**src/rtl/multicycle_ctrl_pkg.sv**
```systemverilog
// rtl/multicycle_ctrl_pkg.sv - states, opcodes and select codes for the multicycle control unit
package multicycle_ctrl_pkg;

  typedef enum logic [4:0] {
    ST_FETCH, ST_DECODE, ST_RTYPE, ST_RWRITE, ST_MEMADDR, ST_LW1, ST_LW2, ST_SW,
    ST_IMM, ST_IMM2, ST_JAL1, ST_JAL2, ST_JR, ST_JUMP, ST_BEQ, ST_BNE,
    ST_IN, ST_OUT, ST_TRAP
  } state_t;

  localparam logic [3:0] OP_RTYPE = 4'd0;
  localparam logic [3:0] OP_ADDI  = 4'd1;
  localparam logic [3:0] OP_LW    = 4'd2;
  localparam logic [3:0] OP_SW    = 4'd3;
  localparam logic [3:0] OP_ORI   = 4'd4;
  localparam logic [3:0] OP_ANDI  = 4'd5;
  localparam logic [3:0] OP_BEQ   = 4'd7;
  localparam logic [3:0] OP_BNE   = 4'd8;
  localparam logic [3:0] OP_J     = 4'd9;
  localparam logic [3:0] OP_JAL   = 4'd10;
  localparam logic [3:0] OP_JR    = 4'd11;
  localparam logic [3:0] OP_IO    = 4'd12;

  localparam logic [2:0] ALU_AND = 3'd0;
  localparam logic [2:0] ALU_OR  = 3'd1;
  localparam logic [2:0] ALU_ADD = 3'd2;
  localparam logic [2:0] ALU_SUB = 3'd3;

  localparam logic [1:0] PCSRC_ALU  = 2'd0;
  localparam logic [1:0] PCSRC_JUMP = 2'd1;
  localparam logic [1:0] PCSRC_TRAP = 2'd2;

  localparam logic [1:0] MTR_MEM = 2'd0;
  localparam logic [1:0] MTR_ALU = 2'd1;
  localparam logic [1:0] MTR_IN  = 2'd2;

  localparam logic [1:0] RD_RT = 2'd0;
  localparam logic [1:0] RD_RD = 2'd1;
  localparam logic [1:0] RD_RA = 2'd3;

  localparam logic [1:0] CAUSE_NONE    = 2'd0;
  localparam logic [1:0] CAUSE_ILLEGAL = 2'd1;
  localparam logic [1:0] CAUSE_TIMEOUT = 2'd2;

  // First execute state for an opcode; anything unlisted traps.
  function automatic state_t decode_target(input logic [3:0] op, input logic io_in);
    case (op)
      OP_RTYPE:                 decode_target = ST_RTYPE;
      OP_ADDI, OP_ORI, OP_ANDI: decode_target = ST_IMM;
      OP_LW, OP_SW:             decode_target = ST_MEMADDR;
      OP_BEQ:                   decode_target = ST_BEQ;
      OP_BNE:                   decode_target = ST_BNE;
      OP_J:                     decode_target = ST_JUMP;
      OP_JAL:                   decode_target = ST_JAL1;
      OP_JR:                    decode_target = ST_JR;
      OP_IO:                    decode_target = io_in ? ST_IN : ST_OUT;
      default:                  decode_target = ST_TRAP;
    endcase
  endfunction

endpackage

```
**src/rtl/multicycle_control_v2_wait_timer.sv**
```systemverilog
// rtl/multicycle_control_v2_wait_timer.sv - saturating count of consecutive stalled cycles
module wait_timer #(
  parameter int LIMIT = 15
) (
  input  logic clk,
  input  logic rst_n,
  input  logic clear,
  input  logic waiting,
  output logic expired
);

  localparam int CW = (LIMIT < 2) ? 1 : $clog2(LIMIT + 1);

  logic [CW-1:0] count;

  always_ff @(posedge clk or negedge rst_n) begin
    if (!rst_n) begin
      count <= '0;
    end else if (clear) begin
      count <= '0;
    end else if (waiting && (count != {CW{1'b1}})) begin
      count <= count + CW'(1);
    end
  end

  // Fires on the stalled cycle that brings the count up to LIMIT.
  generate
    if (LIMIT == 0) begin : g_off
      assign expired = 1'b0;
    end else begin : g_on
      assign expired = waiting && (count == CW'(LIMIT - 1));
    end
  endgenerate

endmodule

```
**src/rtl/multicycle_control_v2.sv**
```systemverilog
// rtl/multicycle_control_v2.sv - multicycle control FSM with wait-state handshakes, timeout and trap
module multicycle_control_v2
  import multicycle_ctrl_pkg::*;
#(
  parameter int OPCODE_W    = 4,
  parameter int FUNCT_W     = 3,
  parameter int ALUOP_W     = 3,
  parameter int MEM_TIMEOUT = 15
) (
  input  logic                CLK,
  input  logic                Reset,
  input  logic [OPCODE_W-1:0] Opcode,
  input  logic [FUNCT_W-1:0]  Funct,
  input  logic                MemReady,
  input  logic                InValid,
  input  logic                OutReady,
  output logic [ALUOP_W-1:0]  ALUOp,
  output logic [1:0]          PCSrc,
  output logic                SrcA,
  output logic [1:0]          SrcB,
  output logic [1:0]          MemtoReg,
  output logic [1:0]          RegDest,
  output logic                MemSrc,
  output logic                RegWrite,
  output logic                MemRead,
  output logic                MemWrite,
  output logic                IRWrite,
  output logic                PCWrite,
  output logic                PCWriteCond,
  output logic                BranchCond,
  output logic                OutputWrite,
  output logic                InReady,
  output logic                Trap,
  output logic [1:0]          TrapCause,
  output logic [4:0]          State
);

  state_t     state, state_next;
  logic [1:0] cause;
  logic       wait_state, handshake, waiting, expired, hi_zero;
  logic [3:0] op4;

  assign op4       = Opcode[3:0];
  assign hi_zero   = ((Opcode >> 4) == '0);
  assign State     = state;
  assign TrapCause = cause;

  always_comb begin
    wait_state = 1'b1;
    handshake  = 1'b1;
    case (state)
      ST_FETCH, ST_LW1, ST_SW: handshake = MemReady;
      ST_IN:                   handshake = InValid;
      ST_OUT:                  handshake = OutReady;
      default:                 wait_state = 1'b0;
    endcase
    waiting = wait_state && !handshake;
  end

  wait_timer #(
    .LIMIT(MEM_TIMEOUT)
  ) u_wait_timer (
    .clk    (CLK),
    .rst_n  (Reset),
    .clear  (state_next != state),
    .waiting(waiting),
    .expired(expired)
  );

  always_comb begin
    state_next = state;
    case (state)
      ST_FETCH:   if (MemReady) state_next = ST_DECODE;
      ST_DECODE:  state_next = hi_zero ? decode_target(op4, Funct == FUNCT_W'(1)) : ST_TRAP;
      ST_RTYPE:   state_next = ST_RWRITE;
      ST_MEMADDR: state_next = (op4 == OP_LW) ? ST_LW1 : ST_SW;
      ST_LW1:     if (MemReady) state_next = ST_LW2;
      ST_SW:      if (MemReady) state_next = ST_FETCH;
      ST_IMM:     state_next = ST_IMM2;
      ST_JAL1:    state_next = ST_JAL2;
      ST_IN:      if (InValid) state_next = ST_FETCH;
      ST_OUT:     if (OutReady) state_next = ST_FETCH;
      default:    state_next = ST_FETCH;
    endcase
    if (expired) state_next = ST_TRAP;
  end

  always_ff @(posedge CLK or negedge Reset) begin
    if (!Reset) begin
      state <= ST_FETCH;
      cause <= CAUSE_NONE;
    end else begin
      state <= state_next;
      if (state_next == ST_TRAP && state != ST_TRAP) begin
        cause <= expired ? CAUSE_TIMEOUT : CAUSE_ILLEGAL;
      end
    end
  end

  always_comb begin
    ALUOp       = ALUOP_W'(ALU_AND);
    PCSrc       = PCSRC_ALU;
    SrcA        = 1'b0;
    SrcB        = 2'd0;
    MemtoReg    = MTR_MEM;
    RegDest     = RD_RT;
    MemSrc      = 1'b0;
    RegWrite    = 1'b0;
    MemRead     = 1'b0;
    MemWrite    = 1'b0;
    IRWrite     = 1'b0;
    PCWrite     = 1'b0;
    PCWriteCond = 1'b0;
    BranchCond  = 1'b0;
    OutputWrite = 1'b0;
    InReady     = 1'b0;
    Trap        = 1'b0;
    case (state)
      ST_FETCH: begin
        MemRead = 1'b1;
        SrcB    = 2'd1;
        ALUOp   = ALUOP_W'(ALU_ADD);
        IRWrite = MemReady;
        PCWrite = MemReady;
      end
      ST_DECODE: begin
        SrcA  = 1'b1;
        ALUOp = ALUOP_W'(ALU_ADD);
      end
      ST_RTYPE: begin
        SrcA  = 1'b1;
        ALUOp = ALUOP_W'(Funct);
      end
      ST_RWRITE: begin
        RegWrite = 1'b1;
        MemtoReg = MTR_ALU;
        RegDest  = RD_RD;
      end
      ST_MEMADDR: begin
        SrcA  = 1'b1;
        SrcB  = 2'd2;
        ALUOp = ALUOP_W'(ALU_ADD);
      end
      ST_LW1: begin
        MemRead = 1'b1;
        MemSrc  = 1'b1;
      end
      ST_LW2: begin
        RegWrite = 1'b1;
      end
      ST_SW: begin
        MemSrc   = 1'b1;
        MemWrite = MemReady;
      end
      ST_IMM: begin
        SrcA = 1'b1;
        SrcB = 2'd2;
        case (op4)
          OP_ORI:  ALUOp = ALUOP_W'(ALU_OR);
          OP_ANDI: ALUOp = ALUOP_W'(ALU_AND);
          default: ALUOp = ALUOP_W'(ALU_ADD);
        endcase
      end
      ST_IMM2: begin
        RegWrite = 1'b1;
        MemtoReg = MTR_ALU;
      end
      ST_JAL1: begin
        SrcB  = 2'd1;
        ALUOp = ALUOP_W'(ALU_ADD);
      end
      ST_JAL2: begin
        RegWrite = 1'b1;
        MemtoReg = MTR_ALU;
        RegDest  = RD_RA;
        PCWrite  = 1'b1;
        PCSrc    = PCSRC_JUMP;
      end
      ST_JUMP: begin
        PCWrite = 1'b1;
        PCSrc   = PCSRC_JUMP;
      end
      ST_JR: begin
        SrcA    = 1'b1;
        ALUOp   = ALUOP_W'(ALU_ADD);
        PCWrite = 1'b1;
      end
      ST_BEQ, ST_BNE: begin
        SrcA        = 1'b1;
        ALUOp       = ALUOP_W'(ALU_SUB);
        PCWriteCond = 1'b1;
        BranchCond  = (state == ST_BEQ);
      end
      ST_IN: begin
        InReady  = 1'b1;
        RegWrite = InValid;
        MemtoReg = MTR_IN;
        RegDest  = RD_RD;
      end
      ST_OUT: begin
        OutputWrite = OutReady;
      end
      ST_TRAP: begin
        Trap    = 1'b1;
        PCWrite = 1'b1;
        PCSrc   = PCSRC_TRAP;
      end
      default: ;
    endcase
    // Nothing may fire while held in reset or on the cycle a stall times out.
    if (!Reset || expired) begin
      RegWrite    = 1'b0;
      MemRead     = 1'b0;
      MemWrite    = 1'b0;
      IRWrite     = 1'b0;
      PCWrite     = 1'b0;
      PCWriteCond = 1'b0;
      BranchCond  = 1'b0;
      OutputWrite = 1'b0;
      InReady     = 1'b0;
      Trap        = 1'b0;
    end
  end

endmodule

```
**config.mk**
```make
export PLATFORM = ihp-sg13g2
export DESIGN_NAME = multicycle_control_v2
export DESIGN_NICKNAME = d
export VERILOG_FILES = /design/src/rtl/multicycle_ctrl_pkg.sv /design/src/rtl/multicycle_control_v2_wait_timer.sv /design/src/rtl/multicycle_control_v2.sv
export SDC_FILE = /design/constraint.sdc
export NUM_CORES = 1
export LEC_CHECK = 0
export BUFFER_PORTS_ARGS = -buffer_cell sg13g2_buf_2
export CORE_MARGIN = 25
export CORE_UTILIZATION = 54
export DETAILED_ROUTE_END_ITERATION = 8
export GPL_TIMING_DRIVEN = 0
export PLACE_DENSITY = 0.85
export SKIP_LAST_GASP = 1
export SLEW_MARGIN = 25
export SYNTH_ARGS = -nofsm -noshare
export SYNTH_HDL_FRONTEND = slang
export SYNTH_HIERARCHICAL = 1
export SYNTH_SLANG_ARGS = --single-unit
```
**constraint.sdc**
```tcl
create_clock -name CLK -period 2.4 [get_ports CLK]
set_input_delay 0.48 -clock CLK [delete_from_list [all_inputs] [get_ports CLK]]
set_output_delay 0.48 -clock CLK [all_outputs]
set_load 0.01 [all_outputs]
```
==> results.py, run 1 <==
metrics = {
    "run_status": {
        "status": "complete, no violations",
    },
    "run": {
        "maxCapViolCount": 0,
    },
    "grt": {
        "gr-total-overflow": 0,
        "grt_pass1_vias": 1607,
        "grt_max_degree": 9,
        "track_usage_pct": 7.028,
        "antenna_found_initial": 0,
        "grt_pass1_wl_um": 10450,
    },
    "logic_synthesis": {
        "yosysMostFrequentCell": "nor2_1",
        "synthDistinctLibCells": 29,
        "synth_area_leaders": "dfrbpq_1 (24%), nor2_1 (7.6%), nand2_1 (6.3%)",
        "syn_inst": 196,
        "synth_fp_nets": 208,
        "synth-seq-cells": 11,
        "yosysSeqAreaShare_pct": 23.52,
        "avgSynthCellArea_um2": 11.69,
        "syn_area_um2": 2292,
        "synth_top_area_cell": "dfrbpq_1",
        "synthFlopType": "dfrbpq_1",
        "yosys-top-cells-count": "nor2_1 (24), nand2_1 (20), nor3_1 (14)",
        "synth_top_area_share_pct": 23.52,
        "yosysWarnings": 4,
    },
    "finish": {
        "drive_above_1_share_pct": 25.10,
        "area_delta_synth_final_pct": 29.30,
        "multi_input_area_um2": 1613,
        "final_core_util_pct": 76.17,
        "nFillCells": 183,
        "seq_area_um2": 540.7,
        "nets": 272,
        "antenna_cells": 0,
    },
    "routing": {
        "drt_iter0_drc": 246,
        "via_count": 1707,
        "dr.pass1.iters": 4,
        "post_drt_wl_per_cell_um": 26.04,
        "drtAntennaViolNets": 0,
        "viasPerCell": 6.591,
        "drt_wl_total_um": 6744,
        "drc": 0,
    },
    "clock_tree": {
        "clockBufferDepth": 2,
        "htreeDepth": 1,
        "clock-sinks": 11,
        "clkLatencyLatePin_ns": 0.16,
        "numCtsBuffers": 3,
        "hold_buffers": 0,
        "cts_tree": "built",
        "path_clk_slew_ns": 0.06,
        "cts_root_buffer": "buf_2",
    },
    "setup_path": {
        "regToRegSetupSlack_ns": 0.18,
        "end_kind": "output port",
        "setup.worst_path.start_class": "flip-flop",
        "cp_top_family": "simple AND/OR/NAND/NOR gates",
        "crit_type": "flip-flop to output port",
        "crit_arrival_ns": 1.83,
        "cp_cell_sequence": "buf_4 -> buf_8 -> buf_8 -> buf_8 -> buf_4 -> nor3_2 -> o21ai_1 -> nand2b_1 -> nand2_2 -> nor3_2 -> buf_8 -> nand2b_2 -> nor2_2 -> and4_1 -> buf_2",
        "max_stage_delay_ns": 0.20,
        "critPathMaxFanout": 8,
        "critical_path_buf_inv_count": 7,
        "critPathSlowestCell": "dfrbpq_1",
        "cp_common_cell": "buf_8",
        "cp.required_ns": 1.92,
    },
    "placed_design": {
        "place.port_buffers": 39,
        "dp_hpwl_um": 5273,
        "routabilityCongestion": 0.5035,
        "place_ws_ns": -0.3979,
    },
    "floorplanning": {
        "pin_count": 42,
        "die_x_um": 115.1,
        "core_um2": 3890,
        "num_rows": 16,
        "die_h_um": 115.1,
        "die-area_um2": 13260,
        "nWellTaps": 0,
        "initial_core_util_pct": 58.91,
    },
    "timing": {
        "period_minus_slack_ns": 2.312,
        "hold_ws_ns": 0.3111,
        "finalCritPeriodShare_pct": 96.32,
        "finalClockSkew_ns": 0.004090,
        "hold_viol": 0,
        "tightest_slew_ns": 0.2992,
        "slew_headroom_pct": 88.07,
        "fin_tns_setup_ns": 0,
        "fanout_violations": 0,
        "fmax_ghz": 0.4326,
        "setup_slack_ns": 0.08824,
        "finalMaxSlewViolations": 0,
        "setup_viol": 0,
    },
    "pwr": {
        "total_power_mw": 1.282,
        "p_per_area_nw_per_um2": 432.6,
        "power.leakage_nw": 79.05,
        "vdd_drop_max_mv": 2.443,
    },
    "hold_path": {
        "hp-class": "flip-flop to flip-flop",
    },
}
==> what timing repair did <==
action,CTS,global route
setup endpoints to repair,14,13
pin swaps,0,3
cloned,0,0
endpoints found under the hold margin,0,0
gates resized for setup,13,12
setup buffers,3,2
==> registers in the layout (all words and copies together) (netlist names) <==
| name | cells |
|---|---|
| State | 5 |
| u_wait_timer/count | 4 |
| TrapCause | 2 |
==> worst min-delay path, delay by kind of cell (launching register included) <==
kind            cells  cell delay (ns)
flops               1             0.19
compound gates      1             0.05
buf+inv             1             0.03
==> final cells by class <==
type                            count  share of cell area, %
Inverter                            9                  1.653
Clock buffer                        3                 0.9186
Timing Repair Buffer               60                  19.41
Clock inverter                      1                 0.1837
Sequential cell                    11                  18.25
Buffer                             13                  5.144
Multi-Input combinational cell    162                  54.44
==> stage by stage <==
stage	instances	cell area, um2
detailed placement	251	2762
finish	259	2963
global placement	235	2645
CTS	258	2878
floorplan	196	2292
global route	259	2963
==> where the power goes <==
group	total, mW	switching (mW)	internal [mW]
combinational	0.863	0.496	0.367
sequential	0.356	0.0302	0.326
clock	0.0629	0.0367	0.0262
total	1.28	0.563	0.719
==> path summary, 6_finish.rpt <==
path,startpoint,cells past startpoint,to
worst min register to register,TrapCause[1],2,TrapCause[1]
min in group asynchronous,Reset,2,u_wait_timer/count[3]
worst max-delay path,State[1],15,OutputWrite
worst min-delay path,TrapCause[1],2,TrapCause[1]
worst max register to register,State[3],14,u_wait_timer/count[2]
max in group asynchronous,Reset,2,State[4]
==> metal layers <==
| layer | track usage (%) | vias up | wire length (um) |
|---|---|---|---|
| Metal1 | - | 825 | - |
| Metal2 | 18.52 | 802 | 3425 |
| Metal3 | 10.52 | 80 | 2923 |
| Metal4 | 0.03674 | 0 | 395 |
| Metal5 | 0 | - | 0 |
==> kinds of logic (layout without fill, tap and decap cells) <==
| family | Yosys count | after routing | synth area share, % |
|---|---|---|---|
| simple gates | 109 | 109 | 42.05 |
| compound gates | 47 | 47 | 22.24 |
| buf+inv | 23 | 86 | 8.077 |
| flops | 11 | 11 | 23.52 |
| xor+xnor | 4 | 4 | 2.534 |
| mux | 2 | 2 | 1.584 |
==> cell usage in the layout (no fill, tap or decap), types with 4 or more instances in the layout <==
| cell type | n |
|---|---|
| buf_1 | 21 |
| nand2_1 | 19 |
| nor3_1 | 11 |
| a21o_1 | 7 |
| a22oi_1 | 8 |
| inv_1 | 10 |
| nor2_1 | 23 |
| dfrbpq_1 | 10 |
| nand2b_1 | 8 |
| and4_1 | 4 |
| and2_1 | 7 |
| buf_2 | 46 |
| a221oi_1 | 7 |
| nor2b_1 | 12 |
| o21ai_1 | 12 |
| buf_8 | 6 |
| xor2_1 | 4 |
| a21oi_1 | 12 |
| nand3_1 | 6 |
No activity file was read; power rests on OpenSTA's default activity.
==> run 2: changes to the inputs <==
--- a/config.mk
+++ b/config.mk
@@ -6,14 +6,16 @@
 export NUM_CORES = 1
 export LEC_CHECK = 0
 export BUFFER_PORTS_ARGS = -buffer_cell sg13g2_buf_2
+export CELL_PAD_IN_SITES_DETAIL_PLACEMENT = 0
+export CELL_PAD_IN_SITES_GLOBAL_PLACEMENT = 2
+export CORE_ASPECT_RATIO = 0.75
 export CORE_MARGIN = 25
-export CORE_UTILIZATION = 54
+export CORE_UTILIZATION = 31
 export DETAILED_ROUTE_END_ITERATION = 8
 export GPL_TIMING_DRIVEN = 0
-export PLACE_DENSITY = 0.85
+export PLACE_DENSITY = 0.83
 export SKIP_LAST_GASP = 1
 export SLEW_MARGIN = 25
 export SYNTH_ARGS = -nofsm -noshare
 export SYNTH_HDL_FRONTEND = slang
-export SYNTH_HIERARCHICAL = 1
 export SYNTH_SLANG_ARGS = --single-unit
==> run 2 against run 1 <==
  * Cell area decreased by 2.8%
  * Maximum frequency grew 4.5%
  * Non-clock buffer count down 3
  * Critical path type is now input pin to output port
  * Clock power is 39% higher
==> results.py, run 2 <==
metrics = {
    "routing": {
        "drc": 0,
        "dr.pass1.iters": 4,
        "drtAntennaViolNets": 0,
        "drt_iter0_drc": 90,
        "drt_wl_total_um": 6633,
        "post_drt_wl_per_cell_um": 25.22,
        "viasPerCell": 5.962,
        "via_count": 1568,
    },
    "clock_tree": {
        "cts.repair.resized": 0,
        "hold_buffers": 0,
        "path_clk_slew_ns": 0.04,
        "cts_root_buffer": "buf_4",
        "htreeDepth": 1,
        "post-cts-setup-buffer-count": 0,
        "numCtsBuffers": 3,
        "clock-sinks": 11,
        "clkLatencyLatePin_ns": 0.17,
        "cts_tree": "built",
        "clockBufferDepth": 2,
    },
    "placed_design": {
        "place.port_buffers": 39,
        "routabilityCongestion": 0.4883,
        "dp_hpwl_um": 5606,
        "placed_area_um2": 2830,
    },
    "setup_path": {
        "crit_arrival_ns": 1.73,
        "critPathMaxFanout": 8,
        "critPathSlowestCell": "a221oi_1",
        "critical_path_buf_inv_count": 6,
        "max_stage_delay_ns": 0.19,
        "cp.required_ns": 1.92,
        "cp_common_cell": "buf_2",
        "crit_type": "input pin to output port",
        "end_kind": "output port",
        "cp_cell_sequence": "buf_2 -> inv_1 -> nand3_1 -> a221oi_1 -> buf_4 -> and2_1 -> buf_4 -> nand2b_2 -> buf_2 -> nor4_2 -> buf_2",
        "cp_top_family": "buffers and inverters",
        "setup.worst_path.start_class": "input pin",
    },
    "grt": {
        "grt_pass1_wl_um": 10530,
        "track_usage_pct": 4.760,
        "gr-total-overflow": 0,
        "antenna_found_initial": 0,
        "grt_pass1_vias": 1631,
        "grt_max_degree": 9,
    },
    "finish": {
        "multi_input_area_um2": 1620,
        "design_area_um2": 2881,
        "antenna_cells": 0,
        "largest_reg_flops": 5,
        "final_cell_mix": "buf_2 (44), buf_1 (24), a21oi_1 (20)",
        "nFillCells": 498,
        "area_delta_synth_final_pct": 22.06,
        "nets": 276,
        "seq_area_um2": 538.9,
        "layout_commonest_cell": "buf_2",
        "drive_above_1_share_pct": 20.91,
    },
    "floorplanning": {
        "die-area_um2": 18930,
        "pin_count": 42,
        "initial_core_util_pct": 32.76,
        "die_h_um": 125.6,
        "nWellTaps": 0,
        "die_x_um": 150.8,
        "num_rows": 19,
        "core_um2": 7205,
    },
    "timing": {
        "fmax_ghz": 0.4522,
        "rsz0062_at_grt": "false",
        "finalCritPeriodShare_pct": 92.14,
        "finalMaxSlewViolations": 0,
        "slew_headroom_pct": 89.28,
        "period_minus_slack_ns": 2.211,
        "tightest_slew_ns": 0.2687,
        "fin_tns_setup_ns": 0,
        "fanout_violations": 0,
        "setup_viol": 0,
        "finalClockSkew_ns": 0.001665,
        "hold_viol": 0,
    },
    "logic_synthesis": {
        "synthDistinctLibCells": 31,
        "yosysMostFrequentCell": "a21oi_1",
        "avgSynthCellArea_um2": 11.57,
        "synth_top_area_cell": "dfrbpq_1",
        "synth_area_leaders": "dfrbpq_1 (23%), a21oi_1 (7.7%), nor2_1 (5.8%)",
        "synth-seq-cells": 11,
        "synthFlopType": "dfrbpq_1",
        "yosysSeqAreaShare_pct": 22.83,
        "syn_area_um2": 2361,
        "synth_top_area_share_pct": 22.83,
        "yosys-top-cells-count": "a21oi_1 (20), nor2_1 (19), nand2_1 (18), inv_1 (13), o21ai_1 (12)",
        "syn_inst": 204,
        "yosysWarnings": 1,
        "synth_fp_nets": 216,
    },
    "run_status": {
        "status": "complete, no violations",
    },
    "pwr": {
        "vdd_drop_max_mv": 3.072,
        "p_int_mw": 0.6435,
        "seqPwrFrac_pct": 28.6,
        "p_per_area_nw_per_um2": 403.6,
        "power.switching_mw": 0.5190,
        "power.leakage_nw": 277.4,
        "pwr-share-clk_pct": 7.5,
        "power_frac_comb_pct": 63.9,
        "power.share.switching_pct": 44.63,
    },
    "hold_path": {
        "hp-class": "flip-flop to flip-flop",
    },
    "run": {
        "maxCapViolCount": 0,
    },
}
[run 2: cells by family (layout without fill, tap and decap cells)]
| kind of cell | after synthesis | in the layout | synth area share, % |
|---|---|---|---|
| compound gates | 49 | 49 | 21.44 |
| xor+xnor | 3 | 3 | 1.845 |
| buf+inv | 28 | 87 | 8.533 |
| flops | 11 | 11 | 22.83 |
| mux | 2 | 2 | 1.537 |
| simple gates | 111 | 111 | 43.82 |
[run 2: routing by layer]
metal   track usage, %  vias to the layer above  wire, um
Metal3           8.555                        8      3358
Metal1               -                      834         -
Metal2           10.67                      726      3252
Metal4               0                        0        22
Metal5               0                        -         0
[run 2: final cells by class]
| type | count | share of cell area [%] |
|---|---|---|
| buffer | 15 | 4.534 |
| clock buffer | 3 | 1.511 |
| clock inverter | 1 | 0.1889 |
| inverter | 13 | 2.456 |
| multi-input combinational | 165 | 56.23 |
| sequential | 11 | 18.70 |
| timing repair buffer | 55 | 16.37 |
[run 2: worst register-to-register path, stage delays in order (launching register included)]
cell and delay, ns:
dfrbpq_1 0.23, buf_2 0.12, buf_1 0.16, buf_1 0.14, buf_1 0.19, inv_1 0.13
a21o_1 0.13, a221oi_1 0.24, and4_1 0.21
[run 2: power groups by stage]
stage	clock (mW)	sequential, mW	combinational, mW
2_1_floorplan	0	0.330	0.477
3_3_place_gp	0	0.333	0.725
3_5_place_dp	0	0.334	0.741
4_1_cts	0.0886	0.331	0.745
5_1_grt	0.0961	0.336	0.832
6_report	0.0876	0.332	0.743
[run 2: final timing paths]
path | start | endpoint | slack (ns) | cells past startpoint
worst max register to register | State[0] | u_wait_timer.count[0] | 0.73 | 8
worst min-delay path | TrapCause[0] | TrapCause[0] | 0.29 | 2
worst min register to register | TrapCause[0] | TrapCause[0] | 0.29 | 2
min in group asynchronous | Reset | TrapCause[1] | 0.63 | 2
worst max-delay path | MemReady | BranchCond | 0.19 | 11
max in group asynchronous | Reset | u_wait_timer.count[3] | 1.65 | 2
[run 2: through the flow]
step	instances	util [%]	setup slack [ns]	hold slack (ns)	power, mW
after floorplan	204	-	0.6341	0.2903	0.8071
after global placement	243	37.67	0.2061	0.2788	1.058
after detailed placement	259	39.28	0.1164	0.2847	1.076
after CTS	263	39.96	0.1150	0.2977	1.165
after global routing	263	39.99	0.04437	0.3149	1.265
final	263	39.99	0.1886	0.2930	1.163
==> run 3: changes to the inputs <==
--- a/config.mk
+++ b/config.mk
@@ -6,14 +6,11 @@
 export NUM_CORES = 1
 export LEC_CHECK = 0
 export BUFFER_PORTS_ARGS = -buffer_cell sg13g2_buf_2
-export CELL_PAD_IN_SITES_DETAIL_PLACEMENT = 0
-export CELL_PAD_IN_SITES_GLOBAL_PLACEMENT = 2
-export CORE_ASPECT_RATIO = 0.75
 export CORE_MARGIN = 25
-export CORE_UTILIZATION = 31
+export CORE_UTILIZATION = 55
 export DETAILED_ROUTE_END_ITERATION = 8
 export GPL_TIMING_DRIVEN = 0
-export PLACE_DENSITY = 0.83
+export PLACE_DENSITY = 0.84
 export SKIP_LAST_GASP = 1
 export SLEW_MARGIN = 25
 export SYNTH_ARGS = -nofsm -noshare
==> run 3 against run 2 <==
  * Count of clock-buffer cells in the layout unchanged
  * Clock skew up 0.0069 ns
  * Critical path depth did not move
  * Critical endpoint is now PCWriteCond
  * Largest power group unchanged
==> results.py, run 3 (synthesized netlist as in run 2, its figures left out) <==
metrics = {
    "setup_path": {
        "crit_type": "input pin to output port",
        "cp-startpoint": "MemReady",
        "timing.rr.start": "State[0]",
        "regToRegSetupSlack_ns": 0.73,
        "critPathMaxFanout": 8,
        "end_kind": "output port",
        "setup.worst_path.start_class": "input pin",
        "cp.required_ns": 1.92,
        "reg2reg_to": "u_wait_timer.count[0]",
        "reg2reg_depth": 8,
        "crit_arrival_ns": 1.78,
    },
    "floorplanning": {
        "pin_count": 42,
        "nWellTaps": 0,
        "die_x_um": 115.5,
        "initial_core_util_pct": 60.23,
        "die_h_um": 115.5,
        "num_rows": 16,
        "die-area_um2": 13340,
        "core_um2": 3919,
    },
    "routing": {
        "dr_wl_metal3_um": 2879,
        "metal4_length_um": 191,
        "drtAntennaViolNets": 0,
        "drt_iter0_drc": 133,
        "dr.pass1.iters": 4,
        "viasPerCell": 6.240,
        "wl_metal2_um": 3278,
        "post_drt_wl_per_cell_um": 24.14,
        "drt_wl_total_um": 6349,
        "drc": 0,
        "via_count": 1641,
    },
    "clock_tree": {
        "clock-sinks": 11,
        "path_clk_slew_ns": 0.07,
        "cts_tree": "built",
        "clkLatencyLatePin_ns": 0.17,
        "cts.repair.resized": 0,
        "hold_buffers": 0,
        "post-cts-setup-buffer-count": 0,
        "cts_root_buffer": "buf_2",
        "htreeDepth": 1,
        "numCtsBuffers": 3,
        "clockBufferDepth": 2,
    },
    "timing": {
        "slew_headroom_pct": 89.98,
        "hold_viol": 0,
        "rsz0062_at_grt": "false",
        "finalCritPeriodShare_pct": 94.08,
        "setup_slack_ns": 0.1422,
        "setup_viol": 0,
        "fanout_violations": 0,
        "tightest_slew_ns": 0.2513,
        "period_minus_slack_ns": 2.258,
        "finalClockSkew_ns": 0.008531,
        "fin_tns_setup_ns": 0,
        "finalMaxSlewViolations": 0,
        "fmax_ghz": 0.4429,
    },
    "placed_design": {
        "place_ws_ns": 0.1596,
        "place.port_buffers": 39,
        "routabilityCongestion": 0.4996,
        "placed_area_um2": 2830,
        "dp_hpwl_um": 5420,
    },
    "finish": {
        "antenna_cells": 0,
        "area_delta_synth_final_pct": 21.29,
        "design_area_um2": 2863,
        "layout_commonest_cell": "buf_2",
        "nFillCells": 219,
        "nets": 276,
        "largest_reg_flops": 5,
        "final_cell_mix": "buf_2 (46), buf_1 (25), a21oi_1 (20)",
        "drive_above_1_share_pct": 20.53,
    },
    "hold_path": {
        "hp-class": "flip-flop to flip-flop",
        "hold_end": "TrapCause[0]",
        "min-delay-start": "TrapCause[0]",
        "whs_path_depth": 2,
    },
    "grt": {
        "gr-total-overflow": 0,
        "grt_pass1_wl_um": 10000,
        "grt_pass1_vias": 1632,
        "antenna_found_initial": 0,
        "track_usage_pct": 6.272,
        "grt_max_degree": 9,
    },
    "run": {
        "maxCapViolCount": 0,
    },
    "pwr": {
        "p_per_area_nw_per_um2": 396.7,
        "vdd_drop_max_mv": 5.247,
        "power.leakage_nw": 76.32,
    },
    "run_status": {
        "status": "complete, no violations",
    },
}
[run 3: changes by cell type in the layout (fill, tap and decap cells not counted)]
cell | previous run | this run
buf_1 | 24 | 25
buf_2 | 44 | 46
buf_4 | 5 | 2
[run 3: worst max-delay path, cell delays in order]
cell and delay (ns):
buf_2 0.10, inv_1 0.09, nand3_1 0.11, a221oi_1 0.18, buf_4 0.16, and2_1 0.10, buf_4 0.10, nand2b_2 0.10
buf_1 0.18, nor3_1 0.09, buf_2 0.09
[run 3: layout make-up]
type | count | area [um2] | share of cell area, %
clock buffers | 3 | 27.22 | 0.9506
multi-input cells | 165 | 1620 | 56.59
clock inverters | 1 | 5.443 | 0.1901
plain buffers | 15 | 130.6 | 4.563
repair buffers | 55 | 469.9 | 16.41
flip-flops and latches | 11 | 538.9 | 18.82
inverters | 13 | 70.76 | 2.471
[run 3: where the power goes]
part / internal [mW] / switching (mW)
combinational: 0.297 / 0.447
sequential: 0.298 / 0.0303
clock: 0.0262 / 0.0375
[run 3: metrics by stage]
stage	hold slack (ns)	cells	total power, mW	util [%]
CTS	0.3070	263	1.129	73.06
global placement	0.2791	243	1.030	69.26
detailed placement	0.2876	259	1.063	72.22
finish	0.3049	263	1.136	73.06
floorplan	0.2903	204	0.8071	-
global route	0.3287	263	1.223	73.06
[run 3: metal layers]
metal	vias up	GRT usage, %	part of all wire [%]
Metal5	-	0	0
Metal2	754	15.79	52
Metal1	839	-	-
Metal4	0	0	3.0
Metal3	48	9.950	45
[run 3: worst max-delay path by stage]
stage | endpoint | slack (ns)
final | PCWriteCond | 0.14
after floorplan | PCWriteCond | 0.63
after detailed placement | PCWriteCond | 0.16
after global routing | PCWriteCond | 0.001
after CTS | PCWriteCond | 0.16
after global placement | MemRead | 0.29
